## config.mk

```make
export PLATFORM = asap7
export DESIGN_NAME = seq_mul_shift_add
export DESIGN_NICKNAME = d
export VERILOG_FILES = /design/src/rtl/seq_mul_shift_add.sv
export SDC_FILE = /design/constraint.sdc
export NUM_CORES = 1
export LEC_CHECK = 0
export ABC_AREA = 1
export BUFFER_PORTS_ARGS = -buffer_cell BUFx2_ASAP7_75t_R
export CORE_ASPECT_RATIO = 1.1
export CORE_MARGIN = 1
export CORE_UTILIZATION = 33
export CORNER = BC
export CTS_CLUSTER_SIZE = 28
export DETAILED_ROUTE_END_ITERATION = 10
export HOLD_SLACK_MARGIN = 10.0
export MAX_ROUTING_LAYER = M5
export SLEW_MARGIN = 20
export SYNTH_ARGS = -nofsm -noshare
export SYNTH_HDL_FRONTEND = slang
export SYNTH_SLANG_ARGS = --single-unit
```

## constraint.sdc

```tcl
# times in ps, capacitances in fF
create_clock -name clk -period 650 [get_ports clk]
set_input_delay 32.5 -clock clk [delete_from_list [all_inputs] [get_ports clk]]
set_output_delay 32.5 -clock clk [all_outputs]
set_load 0.5 [all_outputs]
```

## src/rtl/seq_mul_shift_add.sv

```systemverilog
`default_nettype none
// ============================================================================
// Module      : seq_mul_shift_add
// Description : Sequential shift-and-add multiplier, signed/unsigned, with
//               start/done handshake and optional early termination.
// Revision    : 1.0 - initial release
// ============================================================================
module seq_mul_shift_add #(
    parameter int WIDTH      = 32,
    parameter bit EARLY_TERM = 1'b1
) (
    input  logic                 clk,
    input  logic                 rst_n,
    input  logic                 start,
    input  logic                 signed_mode,
    input  logic [WIDTH-1:0]     a,
    input  logic [WIDTH-1:0]     b,
    output logic                 busy,
    output logic                 done,
    output logic [2*WIDTH-1:0]   product
);

    localparam int                 c_cnt_w    = $clog2(WIDTH + 1);
    localparam logic [c_cnt_w-1:0] c_cnt_last = c_cnt_w'(WIDTH);

    localparam logic [1:0] c_st_idle = 2'd0;
    localparam logic [1:0] c_st_run  = 2'd1;
    localparam logic [1:0] c_st_done = 2'd2;

    logic [1:0]           r_state;
    logic [1:0]           w_state_nxt;
    logic [2*WIDTH-1:0]   r_areg;
    logic [WIDTH-1:0]     r_breg;
    logic [2*WIDTH-1:0]   r_p;
    logic [c_cnt_w-1:0]   r_cnt;
    logic                 r_neg;

    logic                 w_accept;
    logic                 w_terminate;
    logic [WIDTH-1:0]     w_a_mag;
    logic [WIDTH-1:0]     w_b_mag;
    logic [2*WIDTH-1:0]   w_sum;
    logic [2*WIDTH-1:0]   w_result;

    // Most-negative operand negates to itself, which read unsigned is its magnitude.
    assign w_a_mag     = (signed_mode && a[WIDTH-1]) ? -a : a;
    assign w_b_mag     = (signed_mode && b[WIDTH-1]) ? -b : b;
    assign w_accept    = start && (r_state != c_st_run);
    assign w_terminate = (EARLY_TERM && (r_breg == '0)) || (r_cnt == c_cnt_last);
    assign w_sum       = r_p + r_areg;
    assign w_result    = r_neg ? -r_p : r_p;

    assign busy = (r_state == c_st_run);
    assign done = (r_state == c_st_done);

    always_ff @(posedge clk or negedge rst_n) begin
        if (!rst_n) begin
            r_state <= c_st_idle;
        end else begin
            r_state <= w_state_nxt;
        end
    end

    always_comb begin
        w_state_nxt = r_state;
        case (r_state)
            c_st_idle: if (start) w_state_nxt = c_st_run;
            c_st_run:  if (w_terminate) w_state_nxt = c_st_done;
            c_st_done: w_state_nxt = start ? c_st_run : c_st_idle;
            default:   w_state_nxt = c_st_idle;
        endcase
    end

    always_ff @(posedge clk or negedge rst_n) begin
        if (!rst_n) begin
            r_areg  <= '0;
            r_breg  <= '0;
            r_p     <= '0;
            r_cnt   <= '0;
            r_neg   <= 1'b0;
            product <= '0;
        end else if (w_accept) begin
            r_areg <= {{WIDTH{1'b0}}, w_a_mag};
            r_breg <= w_b_mag;
            r_p    <= '0;
            r_cnt  <= '0;
            r_neg  <= signed_mode && (a[WIDTH-1] ^ b[WIDTH-1]);
        end else if (r_state == c_st_run) begin
            if (w_terminate) begin
                product <= w_result;
            end else begin
                if (r_breg[0]) begin
                    r_p <= w_sum;
                end
                r_areg <= r_areg << 1;
                r_breg <= r_breg >> 1;
                r_cnt  <= r_cnt + c_cnt_w'(1);
            end
        end
    end

endmodule
`default_nettype wire
```

==> results of run 1 <==
[flip-flops by register name, indices dropped and copies added (netlist names)]
register  flops
r_areg       64
r_p          64
r_breg       32
r_state       2
r_neg         1
r_cnt         6
product      64
[routing by layer]
metal | GRT usage, % | vias to the layer above
M5 | 1.08 | 0
M6 | - | 0
M3 | 17.5 | 985
M4 | 1.56 | 92
M2 | 21.7 | 12800
M7 | - | -
M1 | - | 8688
[through the flow]
step	hold WS [ps]	total power [mW]	worst slack [ps]	instances	instance area [µm²]
global route	11.7	5.10	155	3244	342
global placement	40.0	4.43	174	3061	324
CTS	10.1	4.91	172	3243	342
detailed placement	39.9	4.44	175	3061	324
finish	11.7	4.91	172	3244	342
floorplan	15.6	4.02	382	2716	312
[cell usage after synthesis]
library cell	instances	share of area, %
NOR2x2	3	0.14
OR3x1	1	0.029
OR2x2	12	0.35
OR4x1	7	0.24
BUFx4f	3	0.12
OA22x2	7	0.34
AND2x2	140	4.1
AO32x1	33	1.3
OR5x1	2	0.077
NOR2x1	304	8.8
AO22x1	27	1.2
AND2x4	1	0.048
NAND2x1	233	6.7
AND3x1	48	1.4
XOR2x2	156	8.3
BUFx3	27	0.78
XOR2x1	1	0.058
AOI22x1	31	1.5
FAx1	1	0.068
INVx1	434	6.3
MAJx2	44	1.9
TIEHIx1	1	0.014
AOI211x1	2	0.12
XNOR2x2	26	1.4
NOR3x1	12	0.64
AOI21x1	143	5.5
NAND3x1	18	0.96
INVx2	5	0.096
OAI22x1	15	0.72
AO221x1	24	1.2
BUFx2	59	1.4
AND4x1	29	0.98
OAI21x1	221	8.5
AND5x1	3	0.12
NAND2x2	6	0.29
BUFx6f	2	0.096
AO21x1	134	3.9
OA21x2	36	1.2
DFFASRHQNx1	233	29
[repair_timing]
action                                  in CTS  in global routing
hold buffers                               157                  0
endpoints found under the hold margin      140                  0
endpoints found under the setup margin       0                  0
[where the power goes]
group          internal (mW)  switching [mW]  leakage [nW]
Clock                  0.218           0.214          5.43
Combinational           1.46            1.87           154
Sequential             0.827           0.325          25.6
Total                   2.50            2.41           185
[cell families (layout without fill, tap and decap cells)]
family | after synthesis | in the layout | synth area share (%)
XOR/XNOR | 183 | 183 | 9.72
other | 1 | 233 | 0.0145
buffers and inverters | 530 | 765 | 8.80
adder cells (fa/ha/maj) | 45 | 45 | 1.98
AND/OR/NAND/NOR | 819 | 819 | 24.8
flip-flops | 233 | 233 | 29.2
AO/OA/AOI/OAI | 673 | 673 | 25.4
[worst min-delay path, cell delays in order]
cell and delay, ps:
BUFx2 10, BUFx2 13, BUFx2 14, XOR2x2 17, OAI21x1 7
[final cells by class]
cell class                      count  area [µm²]
Fill cell                        4786         567
Multi-Input combinational cell   1720         187
Sequential cell                   233        88.3
Timing Repair Buffer              301        22.7
Inverter                          439        19.3
Tie cell                          233        10.2
Tap cell                          293        8.54
Clock buffer                       18        4.86
Clock inverter                      7       0.977
[how the worst max path moves through the flow]
| stage | start | endpoint | depth (start not counted) |
|---|---|---|---|
| 2_1_floorplan | r_p[1] | r_p[62] | 13 |
| 3_3_place_gp | r_breg[0] | r_p[61] | 11 |
| 3_5_place_dp | r_breg[0] | r_p[61] | 11 |
| 4_1_cts | r_breg[0] | r_p[57] | 11 |
| 5_1_grt | r_breg[0] | r_p[18] | 10 |
| 6_report | r_breg[0] | r_p[18] | 10 |
==> results by group, run 1 <==
Route
  • Antenna-violating nets left: 0
  • Post-Route WL: 7.57 mm
  • Residual DRC: 0
  • Via/cell ratio: 6.94
  • First-pass detailed-route iteration total: 4
  • Via Count: 22500
  • WL/cell: 2.33 µm
  • M3 wire len: 3.69 mm
  • Highest routed layer: M5
  • Routed M4 length: 607 µm
  • M2 wire length: 3.16 mm
  • DRT iter0 DRCs: 347

Logic synthesis
  • Syn Inst Count: 2484
  • #FFs+latches synth: 233
  • Ys Warns: 1
  • Netlist Area Pre-Place: 302 µm²
  • Seq/Total Area, Yosys: 29.2%
  • Synth Area per Inst: 0.122 µm²
  • Unique cell type count in the Yosys netlist: 39

Placed design
  • HPWL Detailed: 6.06 mm
  • Placer congestion estimate: 0.691
  • Port Buffers: 133

Clock tree
  • H-tree Lvls: 1
  • CTS Buf Count: 15
  • Worst-Skew Late Latency: 70 ps
  • CTS Sinks: 233
  • Setup bufs post-CTS: 0
  • Clock Tree Root: BUFx8
  • Clock tree buffer depth: 3
  • Clk pin slew, worst setup/hold paths: 19 ps
  • TritonCTS clock tree: built

Setup path
  • Worst setup EP type: flip-flop
  • R2r worst-path depth: 10
  • Crit Path Max Fanout: 49
  • Worst Setup Start Kind: flip-flop
  • Crit path max-delay family: simple AND/OR/NAND/NOR gates
  • CP Cell Sequence: AND4x1 -> AND4x1 -> AOI21x1 -> BUFx3 -> NAND2x2 -> NOR2x2 -> NOR2x1 -> BUFx3 -> INVx2 -> OAI22x1
  • Arrival @ worst endpoint: 525 ps
  • RR Startpoint: r_breg[0]
  • Reg2Reg Setup Slack: 172 ps
  • Slowest cell on crit path: NAND2x2
  • Worst path max stage delay: 61 ps
  • Reg2reg end: r_p[18]
  • Critical path class: reg -> reg
  • Worst path bufs/invs: 3
  • Data required, critical path: 697 ps

Timing
  • Final Slew Violations: 0
  • Worst Max-Slew Pin Slew: 277 ps
  • # setup viols final: 0
  • Max-Slew Margin vs Limit: 13.3%
  • Clock Skew: 9.57 ps
  • FMAX: 2.09 GHz
  • Tmin final: 478 ps
  • Post-route setup TNS: 0 ps
  • Fin crit share: 73.6%
  • Endpoints failing hold: 0
  • RSZ-0062 raised after global routing: no

Die
  • I/O pins: 134
  • Chip height: 33.7 µm
  • Initial core utilization: 33.2%
  • Row Count: 117
  • Die Wd: 30.9 µm
  • Full die area: 1040 µm²
  • Core area: 909 µm²

Layout
  • Share of layout cells above drive strength 1: 25.9%
  • Most frequent cells in the layout: 433 x INVx1, 303 x NOR2x1, 289 x BUFx2
  • Ant diodes: 0
  • Fin util: 37.6%
  • Synthesis-to-layout area growth: 13.2%
  • Commonest non-fill, non-tap cell in the layout: INVx1
  • Final #Nets: 3012

Power
  • Peak VDD IR: 4300 µV
  • LEAKAGE: 185 nW
  • Total power divided by cell area: 14400 nW/µm²

Global routing
  • Vias in the first global route: 20300
  • First-pass GRT wire length: 11.4 mm
  • Gr ovfl total: 0
  • Gr usage total: 11.2%
  • Largest net degree at the start of global routing: 122

Min path
  • Beginning of the worst hold path: a[29]
  • WHS Endpoint: r_areg[29]
  • Hold Path Stages: 5
  • Hold Crit Class: in -> reg

Status
  • Outcome: complete, no violations

Flow run
  • Max Cap Violations: 0
No activity file was read; power rests on OpenSTA's default activity.
==> run 2, diff against run 1 <==
==> constraint.sdc (replaced) <==
# times in ps, capacitances in fF
create_clock -name clk -period 460 [get_ports clk]
set_input_delay 23 -clock clk [delete_from_list [all_inputs] [get_ports clk]]
set_output_delay 23 -clock clk [all_outputs]
set_load 0.5 [all_outputs]
==> results by group, run 2 (synthesis gave the netlist of run 1 again) <==
Status
  • Outcome: complete, no violations

Layout
  • Top flop regs: product: 64 flops, r_areg: 64 flops, r_p: 64 flops
  • Most frequent cells in the layout: 433 x INVx1, 368 x BUFx2, 303 x NOR2x1
  • Fill count: 4719 (-1.4%)
  • Share of layout cells above drive strength 1: 28.0% (+2.1 points)
  • Synthesis-to-layout area growth: 15.5%
  • Final #Nets: 3100 (+2.9%)
  • Ant diodes: 0 (unchanged)
  • Final Cell Area: 349 µm² (+2.0%)
  • Commonest non-fill, non-tap cell in the layout: INVx1

Placed design
  • Placer congestion estimate: 0.696 (+0.77%)
  • HPWL Detailed: 6.09 mm (+0.59%)
  • Pre-CTS WS: 95.2 ps (-79.8 ps)
  • Port Buffers: 133 (unchanged)
  • Placed Area: 325 µm² (+0.32%)

Die
  • Core area: 909 µm² (unchanged)
  • Row Count: 117 (unchanged)
  • Full die area: 1040 µm² (unchanged)
  • Chip height: 33.7 µm (unchanged)
  • Die Wd: 30.9 µm (unchanged)
  • Initial core utilization: 33.2% (unchanged)
  • I/O pins: 134 (unchanged)

Setup path
  • Worst Setup Start Kind: flip-flop
  • Critical path class: reg -> reg
  • Arrival @ worst endpoint: 431 ps (-94 ps)
  • R2r worst-path depth: 11 (+1)
  • Crit Path Max Fanout: 37 (-24%)
  • Reg2Reg Setup Slack: 82 ps (-90 ps)
  • RR Startpoint: r_state[0]
  • Reg2reg end: r_breg[20]
  • Worst setup EP type: flip-flop
  • Data required, critical path: 513 ps (-183 ps)

Min path
  • Hold Crit Class: in -> reg
  • Beginning of the worst hold path: a[28]
  • WHS Endpoint: r_areg[28]
  • Hold Path Stages: 6 (+1)

Clock tree
  • Clk pin slew, worst setup/hold paths: 17 ps (-2 ps)
  • Clock tree buffer depth: 3 (unchanged)
  • Worst-Skew Late Latency: 69 ps (about the same)
  • CTS Buf Count: 15 (unchanged)
  • Clock Tree Root: BUFx8
  • TritonCTS clock tree: built
  • CTS Sinks: 233 (unchanged)
  • Setup bufs post-CTS: 0 (unchanged)
  • H-tree Lvls: 1 (unchanged)

Global routing
  • First-pass GRT wire length: 11.5 mm (+1.2%)
  • Gr usage total: 11.3% (+0.065 points)
  • Vias in the first global route: 20900 (+2.9%)
  • Largest net degree at the start of global routing: 99 (-19%)
  • Gr ovfl total: 0 (unchanged)

Timing
  • Final Slew Violations: 0 (unchanged)
  • Clock Skew: 8.88 ps (-0.689 ps)
  • FMAX: 2.65 GHz (+27%)
  • Fin crit share: 82.2% (+8.6 points)
  • Post-route setup TNS: 0 ps (unchanged)
  • Tmin final: 378 ps (-100 ps)
  • Final Hold Slack: 12.9 ps (+1.23 ps)
  • Final setup margin: 82.0 ps (-89.6 ps)
  • Max-Slew Margin vs Limit: 40.9% (+28 points)
  • RSZ-0062 raised after global routing: no
  • Endpoints failing hold: 0 (unchanged)
  • # setup viols final: 0 (unchanged)
  • Worst Max-Slew Pin Slew: 189 ps (-88.2 ps)

Power
  • Total power divided by cell area: 20200 nW/µm² (+41%)
  • LEAKAGE: 190 nW (+2.8%)
  • Sequential share of power: 23.1% (-0.4 points)
  • Peak VDD IR: 6730 µV (+56%)
  • Clk network pwr share: 9.2% (+0.4 points)
  • Int Power: 3.64 mW (+46%)
  • Sw frac: 48.3% (-0.78 points)
  • Sw power: 3.41 mW (+41%)
  • Comb pwr share: 67.7% (about the same)

Route
  • Routed M4 length: 592 µm (-2.5%)
  • Residual DRC: 0 (unchanged)
  • DRT iter0 DRCs: 389 (+12%)
  • Highest routed layer: M5
  • Antenna-violating nets left: 0 (unchanged)
  • First-pass detailed-route iteration total: 6 (+2)
  • Post-Route WL: 7.57 mm (about the same)
  • Via/cell ratio: 6.79 (-2.2%)
  • M3 wire len: 3.72 mm (+0.87%)
  • Via Count: 22600 (+0.40%)
  • WL/cell: 2.27 µm (-2.6%)
  • M2 wire length: 3.14 mm (-0.66%)

Flow run
  • Max Cap Violations: 0 (unchanged)
-- run 2: critical path, stage by stage, from the launching register on --
cell and delay [ps]:
DFFASRHQNx1 44, INVx1 12, AND2x2 51, INVx2 25
AND2x4 40, INVx2 18, NAND2x2 15, INVx2 54
BUFx3 44, AOI22x1 14, OAI21x1 8, BUFx2 17
-- run 2: worst max path at each step --
stage	from	endpoint	slack [ps]	cells after the start
after floorplan	r_p[1]	r_p[62]	192	13
after global placement	r_state[0]	r_p[57]	96	8
after detailed placement	r_state[0]	r_p[57]	95	8
after CTS	r_breg[0]	r_p[57]	84	9
after global routing	r_state[0]	r_breg[20]	66	11
final	r_state[0]	r_breg[20]	82	11
-- run 2: timing repair --
| item | 4_1_cts | 5_1_grt |
|---|---|---|
| gates resized for setup | 0 | 0 |
| endpoints found under the hold margin | 255 | 2 |
| hold buffers | 233 | 2 |
-- run 2: cell type report --
cell class	count	area [µm²]	share of cell area (%)
Clock buffer	23	5.90	1.69
Tie cell	233	10.2	2.92
Clock inverter	1	0.146	0.0418
Tap cell	293	8.54	2.45
Sequential cell	233	88.3	25.3
Timing Repair Buffer	389	29.3	8.39
Inverter	439	19.3	5.53
Multi-Input combinational cell	1720	187	53.7
-- run 2: stage by stage --
step / power, mW / utilization (%) / std cells
2_1_floorplan: 5.68 / - / 2716
3_3_place_gp: 6.27 / 35.8 / 3071
3_5_place_dp: 6.29 / 35.8 / 3071
4_1_cts: 7.04 / 38.3 / 3328
5_1_grt: 7.31 / 38.4 / 3331
6_report: 7.05 / 38.4 / 3331
-- run 2: power groups by stage --
stage          logic (mW)  registers (mW)  clock network, mW
2_1_floorplan        4.22            1.46                  0
6_report             4.77            1.63              0.645
4_1_cts              4.77            1.62              0.652
5_1_grt              4.98            1.65              0.674
3_3_place_gp         4.64            1.64                  0
3_5_place_dp         4.65            1.64                  0
-- run 2: metal layers --
metal  track usage, %  vias to the layer above
M6                  -                        0
M5               1.02                        0
M7                  -                        -
M3               18.0                      969
M4               1.63                       78
M1                  -                     8863
M2               21.3                    12700
==> run 3, diff against run 2 <==
==> constraint.sdc (replaced) <==
# times in ps, capacitances in fF
create_clock -name clk -period 380 [get_ports clk]
set_input_delay 19 -clock clk [delete_from_list [all_inputs] [get_ports clk]]
set_output_delay 19 -clock clk [all_outputs]
set_load 0.5 [all_outputs]
==> results by group, run 3 (synthesis gave the netlist of run 1 again) <==
Status
  • Outcome: complete, no violations

Timing
  • Endpoints failing hold: 0 (unchanged)
  • Tmin final: 342 ps (-35.8 ps)
  • Final setup margin: 37.8 ps (-44.2 ps)
  • Fin crit share: 90.0% (+7.9 points)
  • Final Hold Slack: 11.9 ps (-1.02 ps)
  • Clock Skew: 7.57 ps (-1.31 ps)
  • RSZ-0062 raised after global routing: no
  • Worst Max-Slew Pin Slew: 209 ps (+19.6 ps)
  • Max-Slew Margin vs Limit: 34.7% (-6.1 points)
  • FMAX: 2.92 GHz (+10%)
  • Final Slew Violations: 0 (unchanged)
  • Post-route setup TNS: 0 ps (unchanged)
  • # setup viols final: 0 (unchanged)

Power
  • Sw power: 4.16 mW (+22%)
  • Sw frac: 48.6% (+0.30 points)
  • Peak VDD IR: 7540 µV (+12%)
  • Pwr Total: 8.55 mW (+21%)
  • Int Power: 4.40 mW (+21%)
  • Sequential share of power: 22.9% (-0.2 points)
  • LEAKAGE: 191 nW (+0.55%)
  • Total power divided by cell area: 24400 nW/µm² (+21%)
  • Comb pwr share: 68.3% (+0.6 points)
  • Clk network pwr share: 8.8% (-0.4 points)

Route
  • Routed M4 length: 587 µm (-0.84%)
  • Residual DRC: 0 (unchanged)
  • DRT iter0 DRCs: 405 (+4.1%)
  • Via Count: 23100 (+2.3%)
  • First-pass detailed-route iteration total: 4 (-2)
  • WL/cell: 2.31 µm (+1.4%)
  • Via/cell ratio: 6.91 (+1.7%)
  • M3 wire len: 3.77 mm (+1.2%)
  • Antenna-violating nets left: 0 (unchanged)
  • Post-Route WL: 7.72 mm (+2.0%)
  • M2 wire length: 3.26 mm (+3.8%)

Layout
  • Fin util: 38.6% (+0.17 points)
  • Fill count: 4830 (+2.4%)
  • Top flop regs: product: 64 flops, r_areg: 64 flops, r_p: 64 flops
  • Fin cells: 3350 (+0.57%)
  • Share of layout cells above drive strength 1: 28.5% (+0.45 points)
  • Most frequent cells in the layout: 433 x INVx1, 378 x BUFx2, 303 x NOR2x1
  • Final #Nets: 3118 (+0.58%)
  • Ant diodes: 0 (unchanged)
  • Commonest non-fill, non-tap cell in the layout: INVx1
  • Final Cell Area: 351 µm² (+0.44%)
  • Synthesis-to-layout area growth: 16.0%

Setup path
  • Crit Path Max Fanout: 30 (-19%)
  • Worst setup EP type: flip-flop
  • Worst Setup Start Kind: flip-flop
  • Critical path class: reg -> reg
  • Data required, critical path: 436 ps (-77 ps)
  • Arrival @ worst endpoint: 398 ps (-33 ps)

Die
  • Chip height: 33.7 µm (unchanged)
  • Row Count: 117 (unchanged)
  • I/O pins: 134 (unchanged)
  • Die Wd: 30.9 µm (unchanged)
  • Core area: 909 µm² (unchanged)
  • Full die area: 1040 µm² (unchanged)
  • Initial core utilization: 33.2% (unchanged)

Clock tree
  • H-tree Lvls: 1 (unchanged)
  • Clock tree buffer depth: 3 (unchanged)
  • TritonCTS clock tree: built
  • # resized after CTS: 0 (unchanged)
  • Clock Tree Root: BUFx8
  • Clk pin slew, worst setup/hold paths: 14 ps (-4 ps)
  • Worst-Skew Late Latency: 68 ps (about the same)
  • Cts hold-fix bufs: 245 (+5.2%)
  • CTS Sinks: 233 (unchanged)
  • CTS Buf Count: 15 (unchanged)
  • Setup bufs post-CTS: 0 (unchanged)

Placed design
  • Placed Cells: 3079 (+0.26%)
  • Placer congestion estimate: 0.657 (-5.6%)
  • Pre-CTS WS: 46.4 ps (-48.8 ps)
  • HPWL Detailed: 6.15 mm (+0.97%)
  • Placed Area: 326 µm² (+0.27%)
  • Port Buffers: 133 (unchanged)

Flow run
  • Max Cap Violations: 0 (unchanged)

Global routing
  • Gr usage total: 11.5% (+0.19 points)
  • First-pass GRT wire length: 11.7 mm (+1.5%)
  • Gr ovfl total: 0 (unchanged)
  • Vias in the first global route: 20900 (+0.13%)
  • Largest net degree at the start of global routing: 61 (-38%)

Min path
  • Hold Crit Class: in -> async
[run 3: cell count changes in the layout (fill, tap and decap cells not counted), moves of 2 or more]
cell / before / now
BUFx2: 368 / 378
BUFx3: 14 / 19
BUFx6f: 6 / 9
BUFx8: 6 / 3
INVx5: 0 / 2
[run 3: per-layer routing]
metal | vias to the layer above | GRT usage (%) | share of wire, %
M1 | 8899 | - | -
M2 | 13000 | 22.3 | 42
M3 | 1102 | 18.0 | 49
M4 | 91 | 1.33 | 7.6
M5 | 0 | 1.02 | 1.5
M6 | 0 | - | 0
M7 | - | - | 0
[run 3: critical path, cell delays in order, from the launching register on]
cell	delay, ps
DFFASRHQNx1	54
AND4x1	27
AND4x1	26
AOI21x1	15
NAND2x2	30
BUFx3	34
NAND2x2	20
INVx2	33
BUFx6f	28
AO221x1	29
BUFx2	14
[run 3: final cells by class]
class | count | area (µm²) | share of cell area [%]
clock buffer | 19 | 5.15 | 1.47
inverter | 439 | 19.3 | 5.50
tap | 293 | 8.54 | 2.44
tie | 233 | 10.2 | 2.91
multi-input combinational | 1720 | 187 | 53.4
sequential | 233 | 88.3 | 25.2
timing repair buffer | 407 | 30.9 | 8.81
clock inverter | 6 | 0.831 | 0.237
[run 3: final timing paths]
| kind | from | to | slack (ps) | cells after the start |
|---|---|---|---|---|
| worst min register to register | product[21] | product[21] | 41 | 1 |
| worst max-delay path | r_breg[0] | r_breg[10] | 38 | 10 |
| worst max register to register | r_breg[0] | r_breg[10] | 38 | 10 |
| max in group asynchronous | rst_n | r_breg[1] | 287 | 6 |
| worst min-delay path | rst_n | r_areg[53] | 12 | 5 |
| min in group clk | a[20] | r_areg[20] | 16 | 6 |
[run 3: power groups by stage]
| stage | clock (mW) | sequential, mW | combinational (mW) |
|---|---|---|---|
| 3_5_place_dp | 0 | 1.97 | 5.66 |
| 2_1_floorplan | 0 | 1.77 | 5.11 |
| 3_3_place_gp | 0 | 1.97 | 5.64 |
| 6_report | 0.752 | 1.96 | 5.84 |
| 4_1_cts | 0.762 | 1.95 | 5.82 |
| 5_1_grt | 0.788 | 1.99 | 6.08 |
